### config.mk
export PLATFORM = ihp-sg13g2
export DESIGN_NAME = percept_datapath
export DESIGN_NICKNAME = d
export VERILOG_FILES = /design/src/rtl/percept_datapath.sv
export SDC_FILE = /design/constraint.sdc
export NUM_CORES = 1
export LEC_CHECK = 0
export BUFFER_PORTS_ARGS = -buffer_cell sg13g2_buf_2
export CAP_MARGIN = 0
export CORE_MARGIN = 20
export CORE_UTILIZATION = 40
export DETAILED_ROUTE_END_ITERATION = 6
export PLACE_DENSITY = 0.64
export SLEW_MARGIN = 25
export SYNTH_ARGS = -nofsm -noshare
export SYNTH_HDL_FRONTEND = slang
export SYNTH_SLANG_ARGS = --single-unit
### constraint.sdc
create_clock -name clk -period 2.7 [get_ports clk]
set_input_delay 0.135 -clock clk [delete_from_list [all_inputs] [get_ports clk]]
set_output_delay 0.135 -clock clk [all_outputs]
set_load 0.1 [all_outputs]
### src/rtl/percept_datapath.sv
// Serial-loaded perceptron MAC: bit-serial operand chain, sequential signed shift-add
// multiplier, accumulator and serial result readout. Define PERCEPT_SAT_EN for a saturating accumulator.
module percept_datapath #(
  parameter int WIDTH = 8,
  parameter int ACC_W = 20
) (
  input  logic clk,
  input  logic nRst,
  input  logic in,
  input  logic shift,
  input  logic shift_res,
  input  logic mul,
  input  logic acc,
  output logic res_out,
  output logic busy,
  output logic prod_valid,
  output logic sat
);

  localparam int PW    = 2 * WIDTH;
  localparam int CNT_W = $clog2(WIDTH + 1);

  typedef enum logic [1:0] {IDLE, MUL, SIGN} state_t;

  state_t             state_reg, state_next;
  logic [PW-1:0]      chain_reg, chain_next;
  logic [PW-1:0]      mx_reg, mx_next;
  logic [WIDTH-1:0]   mw_reg, mw_next;
  logic [PW-1:0]      pp_reg, pp_next;
  logic [PW-1:0]      prod_reg, prod_next;
  logic [CNT_W-1:0]   cnt_reg, cnt_next;
  logic               sign_reg, sign_next;
  logic               prod_valid_reg, prod_valid_next;
  logic [ACC_W-1:0]   acc_reg, acc_next;
  logic [ACC_W-1:0]   res_reg, res_next;
  logic               sat_reg, sat_next;

  logic [WIDTH-1:0]   x_op, w_op, x_mag, w_mag;

  assign x_op  = chain_reg[PW-1:WIDTH];
  assign w_op  = chain_reg[WIDTH-1:0];
  // -2^(W-1) negates to itself, which is the correct unsigned magnitude
  assign x_mag = x_op[WIDTH-1] ? -x_op : x_op;
  assign w_mag = w_op[WIDTH-1] ? -w_op : w_op;

`ifdef PERCEPT_SAT_EN
  localparam logic [ACC_W-1:0] ACC_MAX = {1'b0, {(ACC_W-1){1'b1}}};
  localparam logic [ACC_W-1:0] ACC_MIN = {1'b1, {(ACC_W-1){1'b0}}};
  logic [ACC_W:0] acc_sum;
  assign acc_sum = {acc_reg[ACC_W-1], acc_reg}
                 + {{(ACC_W+1-PW){prod_reg[PW-1]}}, prod_reg};
`else
  logic [ACC_W-1:0] acc_sum;
  assign acc_sum = acc_reg + {{(ACC_W-PW){prod_reg[PW-1]}}, prod_reg};
`endif

  assign busy       = (state_reg != IDLE);
  assign prod_valid = prod_valid_reg;
  assign res_out    = res_reg[ACC_W-1];
  assign sat        = sat_reg;

  always_comb begin
    state_next      = state_reg;
    chain_next      = chain_reg;
    mx_next         = mx_reg;
    mw_next         = mw_reg;
    pp_next         = pp_reg;
    prod_next       = prod_reg;
    cnt_next        = cnt_reg;
    sign_next       = sign_reg;
    prod_valid_next = 1'b0;
    acc_next        = acc_reg;
    sat_next        = sat_reg;

    if (shift && !busy)
      chain_next = {chain_reg[PW-2:0], in};

    res_next = shift_res ? {res_reg[ACC_W-2:0], 1'b0} : acc_reg;

    case (state_reg)
      IDLE: begin
        if (mul && acc) begin
          acc_next = '0;
          sat_next = 1'b0;
        end else if (mul) begin
          // operands come from the pre-shift chain value
          mx_next    = {{WIDTH{1'b0}}, x_mag};
          mw_next    = w_mag;
          sign_next  = x_op[WIDTH-1] ^ w_op[WIDTH-1];
          pp_next    = '0;
          cnt_next   = CNT_W'(WIDTH);
          state_next = MUL;
        end else if (acc) begin
`ifdef PERCEPT_SAT_EN
          if (acc_sum[ACC_W] != acc_sum[ACC_W-1]) begin
            acc_next = acc_sum[ACC_W] ? ACC_MIN : ACC_MAX;
            sat_next = 1'b1;
          end else begin
            acc_next = acc_sum[ACC_W-1:0];
          end
`else
          acc_next = acc_sum;
`endif
        end
      end
      MUL: begin
        if (mw_reg[0])
          pp_next = pp_reg + mx_reg;
        mx_next  = {mx_reg[PW-2:0], 1'b0};
        mw_next  = {1'b0, mw_reg[WIDTH-1:1]};
        cnt_next = cnt_reg - CNT_W'(1);
        if (cnt_reg == CNT_W'(1))
          state_next = SIGN;
      end
      SIGN: begin
        prod_next       = sign_reg ? -pp_reg : pp_reg;
        prod_valid_next = 1'b1;
        state_next      = IDLE;
      end
      default: state_next = IDLE;
    endcase
  end

  always_ff @(posedge clk or negedge nRst) begin
    if (!nRst) begin
      state_reg      <= IDLE;
      chain_reg      <= '0;
      mx_reg         <= '0;
      mw_reg         <= '0;
      pp_reg         <= '0;
      prod_reg       <= '0;
      cnt_reg        <= '0;
      sign_reg       <= 1'b0;
      prod_valid_reg <= 1'b0;
      acc_reg        <= '0;
      res_reg        <= '0;
      sat_reg        <= 1'b0;
    end else begin
      state_reg      <= state_next;
      chain_reg      <= chain_next;
      mx_reg         <= mx_next;
      mw_reg         <= mw_next;
      pp_reg         <= pp_next;
      prod_reg       <= prod_next;
      cnt_reg        <= cnt_next;
      sign_reg       <= sign_next;
      prod_valid_reg <= prod_valid_next;
      acc_reg        <= acc_next;
      res_reg        <= res_next;
      sat_reg        <= sat_next;
    end
  end

endmodule

==> summary.txt, run 1 <==
Drt
  – Metal3 wire length: 8240 microns
  – Metal4 wire len: 564 microns
  – DRC: 0
  – Final ANT Viol Nets: 0
  – Initial drt markers: 168
  – Vias: 5353
  – First-pass DRT Iterations: 7
  – Wl on Metal2: 9840 microns
  – Detailed Route WL: 18700 microns
  – DR WL/cell: 21.2 microns
  – Via/cell ratio: 6.08

Power and ir drop
  – Reg power frac: 46.2%
  – Internal power: 0.00598 W
  – Max VDD drop: 7400 uV
  – P per Cell Area: 576 nW/um^2
  – Share of total power in the clock network: 29.7%
  – Static Leakage: 1140 nW
  – Overall power consumption: 0.00820 W
  – Sw frac: 27.0%
  – Gate power share: 24.1%
  – Net switching power of the design: 0.00222 W

Place
  – GPL Wtd Cong: 0.468
  – HPWL after DPL: 13800 microns
  – Placed cell area: 12600 sq um
  – Placement Setup Slack: 0.591 ns
  – Port bufs: 9

Clocking
  – Post-CTS Setup Bufs: 0
  – CTS Buf Count: 49
  – CTS root buf: buf_8
  – CTS Buffer Depth: 3
  – Worst skew pair latency: 0.37 ns
  – CTS HTree Levels: 5
  – CTS tree: built
  – Clock Sinks: 120
  – Clock-pin slew on the worst setup and hold paths: 0.02 ns

Floorplan
  – Tap cell count: 0
  – Die height: 219 microns
  – Area of the die: 47900 sq um
  – I/O pins: 11
  – Core ar.: 31000 sq um
  – Die Wd: 219 microns
  – Initial core utilization: 41.2%
  – Row cnt: 46

Worst setup path
  – Worst-path cell chain: a21o_1 -> a21oi_2 -> a22oi_1 -> a221oi_1 -> o21ai_1 -> nand3b_1 -> a221oi_1 -> a21o_1 -> nand4_1 -> mux2_1
  – Slowest CP cell: a221oi_1
  – Top Family by Delay on Critical Path: compound AO/OA/AOI/OAI gates
  – Critical Path RT: 2.94 ns
  – Worst Path Arrival: 2.35 ns
  – WP buf/inv: 0
  – Critical path startpoint category: register
  – CP max stage delay: 0.36 ns
  – Crit end category: register
  – Critical path class: register to register
  – Max FO, Critical Path: 7

Timing
  – Skew final: 0.0130 ns
  – Slew of the pin with the lowest slew margin: 0.435 ns
  – Final setup vio count: 0
  – Fin. max-slew vios: 0
  – Top achievable clock speed: 0.474 GHz
  – Final worst-path setup slack: 0.590 ns
  – Fin Setup TNS: 0 ns
  – RSZ-0062 raised after global routing: no
  – Slew HR: 82.7%
  – Final period util: 78.1%
  – Max-fanout violation count: 1
  – Final hold violation count: 0
  – Final min period: 2.11 ns

Yosys
  – Syn Area/Cell: 15.5 sq um
  – Yosys cell types: 37
  – Main synth FF type: dfrbpq_1
  – Yosys warns: 1
  – Syn Std Cell Area: 12800 sq um
  – Flops & latches, synth: 120
  – Seq/Total Area, Yosys: 46.0%
  – Syn_nets: 831
  – Post-Synthesis Cells: 824

Global route
  – Largest net degree at the start of global routing: 17
  – GR Overflow Total: 0
  – Initial antenna violation count: 0
  – GRT Total Usage: 5.38%
  – Global-route wire length before repair: 31300 microns
  – Vias in the first global route: 5417

Finish
  – Fillers: 1822
  – # diodes: 0
  – Layout area overhead: 11.3%
  – Share of layout cells above drive strength 1: 7.84%
  – Nets: 881
  – Post-layout util: 45.8%
  – Final Cell Area: 14200 sq um

Run status
  – Status: finished, violations left
  – Failing checks: fanout limit

Flow run
  – # Max-Cap Violations: 0

Hold path
  – Worst hold path class: input pin to asynchronous set/reset pin
-- layout make-up --
| class | instances | area, sq um | area share, % |
|---|---|---|---|
| clock buffers | 49 | 1500 | 10.6 |
| clock inverters | 8 | 43.5 | 0.306 |
| inverters | 55 | 299 | 2.10 |
| multi-input cells | 574 | 5910 | 41.6 |
| flip-flops and latches | 120 | 5880 | 41.3 |
| tie cells | 1 | 7.26 | 0.0510 |
| repair buffers | 73 | 582 | 4.09 |
-- cells by family (layout without fill, tap and decap cells) --
group / count (synthesis) / after routing / synth area share (%)
simple gates: 280 / 280 / 19.4
compound gates: 207 / 207 / 16.1
buf+inv: 129 / 185 / 7.68
flops: 120 / 120 / 46.0
xor+xnor: 56 / 56 / 6.36
mux: 31 / 31 / 4.42
other cells: 1 / 1 / 0.0568
-- timing repair --
| item | 4_1_cts | 5_1_grt |
|---|---|---|
| hold buffers | 4 | 0 |
| resized for setup | 0 | 0 |
| hold endpoints to repair | 7 | 0 |
-- placed cells by master (no fill, tap or decap), types with 2 or more instances in the layout --
cell type / instances
a21o_1: 21
a21oi_1: 30
a21oi_2: 2
a221oi_1: 8
a22oi_1: 28
and2_1: 14
and3_1: 7
and3_2: 2
buf_1: 60
buf_16: 16
buf_2: 9
buf_8: 33
dfrbpq_1: 120
dlygate4sd3_1: 4
inv_1: 63
mux2_1: 30
nand2_1: 100
nand2b_1: 12
nand3_1: 20
nand3b_1: 4
nand4_1: 4
nor2_1: 42
nor2b_1: 18
nor3_1: 20
nor4_1: 4
nor4_2: 3
o21ai_1: 118
or2_1: 6
or3_1: 17
or4_1: 3
xnor2_1: 39
xor2_1: 17
-- worst register-to-register path, stage delays in order, from the launching register on --
cell	delay, ns
dfrbpq_1	0.23
a21o_1	0.14
a21oi_2	0.07
a22oi_1	0.21
a221oi_1	0.28
o21ai_1	0.16
nand3b_1	0.15
a221oi_1	0.36
a21o_1	0.15
nand4_1	0.10
mux2_1	0.14
-- cells in the mapped netlist, drive strengths merged (3+ instances only) --
cell type | count | area [sq um]
a21o | 21 | 267
a21oi | 32 | 301
a221oi | 8 | 116
a22oi | 28 | 304
and2 | 14 | 127
and3 | 9 | 114
buf | 74 | 682
dfrbpq | 120 | 5880
inv | 55 | 299
mux2 | 31 | 564
nand2 | 101 | 737
nand2b | 12 | 109
nand3 | 20 | 181
nand3b | 4 | 50.8
nand4 | 4 | 43.5
nor2 | 43 | 316
nor2b | 18 | 163
nor3 | 21 | 198
nor4 | 7 | 109
o21ai | 118 | 1070
or2 | 6 | 54.4
or3 | 17 | 216
or4 | 3 | 43.5
xnor2 | 39 | 566
xor2 | 17 | 247
-- per-layer routing --
metal	up-vias	part of all wire [%]	GRT usage [%]
Metal5	-	0.19	0
Metal4	2	3.0	0
Metal3	79	44	8.97
Metal2	2290	53	13.0
Metal1	2982	-	-
-- through the flow --
| step | std cells | hold WS (ns) |
|---|---|---|
| floorplan | 824 | 0.232 |
| global placement | 819 | 0.262 |
| detailed placement | 819 | 0.265 |
| CTS | 880 | 0.0331 |
| global route | 880 | 0.0202 |
| finish | 880 | 0.0361 |
-- power by group through the flow --
stage / clock network, W / logic, W / registers (W)
floorplan: 0 / 0.00185 / 0.00360
global placement: 0 / 0.00193 / 0.00380
global route: 0.00257 / 0.00223 / 0.00388
finish: 0.00244 / 0.00197 / 0.00379
CTS: 0.00247 / 0.00198 / 0.00380
detailed placement: 0 / 0.00196 / 0.00382
-- final timing paths --
kind / start / endpoint / slack, ns / cells after the start
worst max-delay path: mx_reg[0] / pp_reg[14] / 0.59 / 10
worst min-delay path: nRst / pp_reg[13] / 0.04 / 1
worst max register to register: mx_reg[0] / pp_reg[14] / 0.59 / 10
worst min register to register: res_reg[17] / res_reg[18] / 0.27 / 2
max in group asynchronous: nRst / prod_reg[1] / 1.91 / 4
min in group clk: acc / acc_reg[0] / 0.11 / 4
Note: power is estimated with default switching activity, not from simulation.
==> inputs of run 2 (changes only) <==
Clock period 2.7 ns to 2.05 ns, I/O delays scaled along.
==> summary.txt, run 2 (synthesized netlist as in run 1, its figures left out) <==
Finish
  – Most frequent cells in the layout: 119 x dfrbpq_1, 118 x o21ai_1, 100 x nand2_1
  – Final Cell Area: 14500 sq um
  – # diodes: 0
  – Nets: 914
  – Fin cells: 913
  – Commonest non-fill, non-tap cell in the layout: dfrbpq_1
  – Layout area overhead: 13.5%
  – Share of layout cells above drive strength 1: 8.87%
  – Post-layout util: 46.7%

Floorplan
  – I/O pins: 11
  – Core ar.: 31000 sq um
  – Area of the die: 47900 sq um
  – Die Wd: 219 microns
  – Row cnt: 46
  – Tap cell count: 0
  – Initial core utilization: 41.2%
  – Die height: 219 microns

Global route
  – Vias in the first global route: 5697
  – GR Metal3 Demand/Resource: 9.37%
  – GR Overflow Total: 0
  – GRT Max-Usage Layer: Metal2
  – Largest net degree at the start of global routing: 17
  – Initial antenna violation count: 0
  – GRT Total Usage: 5.69%
  – Metal2 usage: 13.8%
  – Metal4 Use GR: 0%
  – Global-route wire length before repair: 33100 microns

Flow run
  – # Max-Cap Violations: 0

Run status
  – Status: finished, violations left
  – Failing checks: fanout limit

Clocking
  – CTS HTree Levels: 5
  – CTS Buffer Depth: 3
  – CTS tree: built
  – CTS Buf Count: 49
  – Worst skew pair latency: 0.37 ns
  – Clock Sinks: 120
  – Clock-pin slew on the worst setup and hold paths: 0.02 ns
  – CTS root buf: buf_8

Worst setup path
  – Slowest CP cell: dfrbpq_1
  – R2R depth: 11
  – Crit end category: register
  – Critical path startpoint category: register
  – Critical Path RT: 2.30 ns
  – Worst-path cell chain: a21o_1 -> a221oi_1 -> or4_1 -> a22oi_1 -> nor4_2 -> nor2_2 -> a22oi_1 -> buf_2 -> mux2_1 -> or4_1 -> nand3_1
  – CP max stage delay: 0.23 ns
  – Max FO, Critical Path: 7
  – Worst Path Arrival: 2.15 ns
  – Critical path class: register to register

Drt
  – Vias: 5615
  – DR WL/cell: 21.8 microns
  – Detailed Route WL: 19900 microns
  – DRC: 0
  – Initial drt markers: 210
  – Via/cell ratio: 6.15
  – First-pass DRT Iterations: 4
  – Final ANT Viol Nets: 0

Timing
  – Fin. max-slew vios: 0
  – Final min period: 1.90 ns
  – Slew of the pin with the lowest slew margin: 0.390 ns
  – Skew final: 0.00546 ns
  – Max-fanout violation count: 1
  – Final hold violation count: 0
  – Final setup vio count: 0
  – Final period util: 92.6%
  – Top achievable clock speed: 0.527 GHz
  – Slew HR: 84.4%
  – Fin Setup TNS: 0 ns

Place
  – Placed cell area: 12800 sq um
  – Inst Count DP: 845
  – HPWL after DPL: 14500 microns
  – Port bufs: 9
  – GPL Wtd Cong: 0.468

Power and ir drop
  – P per Cell Area: 756 nW/um^2
  – Overall power consumption: 0.0110 W
  – Static Leakage: 1120 nW
  – Max VDD drop: 17600 uV

Hold path
  – Worst hold path class: input pin to asynchronous set/reset pin
-- run 2: final cells by class --
class	count	area [sq um]
inverter	55	299
tie	1	7.26
clock buffer	49	1500
fill	1833	16500
multi-input combinational	574	5910
sequential	120	5880
timing repair buffer	106	856
clock inverter	8	43.5
-- run 2: repair_timing --
action                     in CTS  in global routing
setup endpoints to repair       0                  8
hold buffers                    4                  0
hold endpoints to repair        7                  0
gates resized for setup         0                  1
setup buffers                   0                  7
-- run 2: metal layers --
metal / wire (microns) / up-vias / share of wire (%)
Metal1: - / 3053 / -
Metal2: 10800 / 2505 / 54
Metal3: 8880 / 57 / 45
Metal4: 225 / 0 / 1.1
Metal5: 0 / - / 0
-- run 2: where the power goes --
| group | internal [W] | switching (W) |
|---|---|---|
| Sequential | 0.00441 | 0.000557 |
| Clock | 0.00232 | 0.000918 |
| Combinational | 0.00123 | 0.00154 |
-- run 2: critical path: cells and delay by family (launching register included) --
family / cells / cell delay (ns)
and+or+nand+nor: 5 / 0.64
AOI/OAI and AO/OA: 4 / 0.61
DFF: 1 / 0.23
muxes: 1 / 0.17
buffers and inverters: 1 / 0.13
-- run 2: worst paths after layout --
kind                                    end       start  slack, ns
max in group asynchronous       prod_reg[0]        nRst       1.36
worst min register to register   res_reg[8]  res_reg[7]       0.27
worst min-delay path             pp_reg[12]        nRst     0.0005
worst max register to register  acc_reg[19]  acc_reg[3]       0.15
worst max-delay path            acc_reg[19]  acc_reg[3]       0.15
min in group clk                 acc_reg[1]         acc       0.10
-- run 2: stage by stage --
step           hold WS (ns)  worst slack (ns)
3_5_place_dp          0.267            0.0725
4_1_cts             0.00854            0.0723
6_report           0.000482             0.153
2_1_floorplan         0.200             0.294
5_1_grt             0.00323           -0.0273
3_3_place_gp          0.262             0.136
==> inputs of run 3 (changes only) <==
Settings changed: ABC_AREA set to 1.
==> summary.txt, run 3 <==
Hold path
  – Hold path cells: 4
  – Worst hold path class: input pin to register

Global route
  – Global-route wire length before repair: 29200 microns
  – Initial antenna violation count: 0
  – GRT Total Usage: 5.47%
  – Vias in the first global route: 5192
  – GR Overflow Total: 0
  – Largest net degree at the start of global routing: 17

Drt
  – First-pass DRT Iterations: 4
  – Initial drt markers: 221
  – Detailed Route WL: 18100 microns
  – Metal4 wire len: 315 microns
  – Final ANT Viol Nets: 0
  – Vias: 5238
  – Via/cell ratio: 5.63
  – DRC: 0
  – DR WL/cell: 19.4 microns
  – Metal3 wire length: 7830 microns
  – Wl on Metal2: 9910 microns

Yosys
  – Most numerous cell in the Yosys netlist: nand2_1
  – Syn Std Cell Area: 11700 sq um
  – Post-synth top area cell: dfrbpq_1
  – Seq/Total Area, Yosys: 50.3%
  – Flops & latches, synth: 120
  – Syn Area/Cell: 14.5 sq um
  – Yosys cell types: 26
  – Synth top cells by count: 158 x nand2_1, 122 x o21ai_1, 120 x dfrbpq_1, 100 x inv_1
  – Syn_nets: 813
  – Yosys warns: 1
  – Main synth FF type: dfrbpq_1
  – Synth top area share: 50.3%
  – Synth top area cells: dfrbpq_1 50%, nand2_1 9.8%, o21ai_1 9.5%
  – Post-Synthesis Cells: 806

Worst setup path
  – Critical path class: register to register
  – CP startpoint: pp_reg[1]
  – R2R setup slack: 0.04 ns
  – Worst Path Arrival: 2.25 ns
  – R2R depth: 21
  – Max FO, Critical Path: 3
  – R2r endpoint: pp_reg[15]
  – Reg-to-Reg Start: pp_reg[1]
  – Worst setup path end: pp_reg[15]
  – Crit end category: register
  – Critical Path RT: 2.30 ns
  – Critical path startpoint category: register

Power and ir drop
  – P per Cell Area: 835 nW/um^2
  – Max VDD drop: 14800 uV
  – Overall power consumption: 0.0116 W
  – Static Leakage: 994 nW

Timing
  – Skew final: 0.00835 ns
  – Max-fanout violation count: 1
  – Final hold violation count: 0
  – RSZ-0062 raised after global routing: yes
  – Top achievable clock speed: 0.498 GHz
  – Final min period: 2.01 ns
  – Slew of the pin with the lowest slew margin: 0.365 ns
  – Fin. max-slew vios: 0
  – Slew HR: 85.4%
  – Fin Setup TNS: 0 ns
  – Final period util: 98.0%
  – Final setup vio count: 0

Finish
  – Layout area overhead: 18.7%
  – Nets: 932
  – Share of layout cells above drive strength 1: 12.0%
  – Most frequent cells in the layout: 144 x nand2_1, 122 x o21ai_1, 115 x dfrbpq_1
  – Commonest non-fill, non-tap cell in the layout: nand2_1
  – # diodes: 0
  – Post-layout util: 48.9%

Floorplan
  – Area of the die: 44500 sq um
  – I/O pins: 11
  – Core ar.: 28300 sq um
  – Row cnt: 44
  – Initial core utilization: 41.2%
  – Tap cell count: 0
  – Die height: 211 microns
  – Die Wd: 211 microns

Place
  – Port bufs: 9
  – HPWL after DPL: 12800 microns
  – GPL Wtd Cong: 0.470

Clocking
  – CTS tree: built
  – CTS root buf: buf_8
  – Clock Sinks: 120
  – Worst skew pair latency: 0.37 ns
  – CTS HTree Levels: 5
  – CTS Buffer Depth: 3
  – Clock-pin slew on the worst setup and hold paths: 0.02 ns
  – CTS Buf Count: 49

Run status
  – Status: finished, violations left
  – Failing checks: fanout limit

Flow run
  – # Max-Cap Violations: 0
==> run 3: cell types whose count changed after synthesis, sizes merged, moves of 20 or more <==
cell / previous run / this run
nand2: 101 / 175
buf: 74 / 29
inv: 55 / 100
mux2: 31 / 2
a21oi: 32 / 58
a22oi: 28 / 5
a21o: 21 / 1
==> run 3: where the power goes <==
| part | internal (W) | switching (W) | total [W] |
|---|---|---|---|
| logic | 0.00135 | 0.00197 | 0.00332 |
| clock network | 0.00232 | 0.000895 | 0.00321 |
| registers | 0.00458 | 0.000469 | 0.00505 |
==> run 3: kinds of logic (layout without fill, tap and decap cells) <==
kind of cell              count (synthesis)  count (layout)  share of synthesized area (%)
muxes                                     2               2                          0.311
and+or+nand+nor                         324             324                           22.7
DFF                                     120             120                           50.3
other                                     1               1                         0.0621
xor gates and xnor gates                 43              43                           5.34
buffers and inverters                   129             254                           6.52
AOI/OAI and AO/OA                       187             187                           14.8
==> run 3: how the worst min path moves through the flow <==
stage                start     endpoint
6_report               acc    mw_reg[7]
5_1_grt                acc    mw_reg[7]
4_1_cts                acc    mw_reg[7]
3_5_place_dp   res_reg[14]  res_reg[15]
3_3_place_gp   res_reg[14]  res_reg[15]
2_1_floorplan         nRst   acc_reg[0]
==> run 3: worst max-delay path: stages (launching register included) <==
cell and delay [ns]:
dfrbpq_2 0.19, xor2_1 0.14, nand2_2 0.08, o21ai_1 0.08, nand2_2 0.10, nand2_2 0.04
nand2_2 0.05, nand3_1 0.07, nand3_1 0.15, nand3_1 0.10, nand3_1 0.10, nand3_1 0.08
nand3_1 0.12, nand2b_2 0.05, nand3b_1 0.13, nand2b_2 0.05, nand3_1 0.11, nand2_2 0.07
nand2_2 0.05, nand2b_2 0.03, nand3_1 0.07, nand2_1 0.04
==> run 3: metal layers <==
metal   vias up  GRT usage [%]  part of all wire [%]
Metal1     2942              -                     -
Metal5        -              0                     0
Metal2     2233           13.1                    55
Metal4        0         0.0694                   1.7
Metal3       63           9.13                    43
==> run 3: metrics by stage <==
step	hold slack [ns]	cell area [sq um]	instances	worst slack [ns]
final	0.0288	13900	931	0.0410
after global routing	0.00656	13900	931	-0.183
after CTS	0.00301	13600	903	0.0252
after detailed placement	0.264	12000	841	0.0188
after global placement	0.261	12000	841	0.0905
after floorplan	0.200	11700	806	0.247
==> run 3: timing repair <==
| item | 4_1_cts | 5_1_grt |
|---|---|---|
| hold buffers | 4 | 0 |
| endpoints found under the hold margin | 6 | 0 |
| cloned | 0 | 0 |
| gates resized for setup | 0 | 25 |
| setup endpoints to repair | 2 | 10 |
| pin swaps | 2 | 13 |
| setup buffers | 1 | 28 |
==> run 3: final cells by class <==
type	instances	area, sq um
multi-input combinational	556	5120
sequential	120	5890
clock buffer	49	1500
inverter	100	544
timing repair buffer	97	767
fill	1640	14500
tie	1	7.26
clock inverter	8	43.5
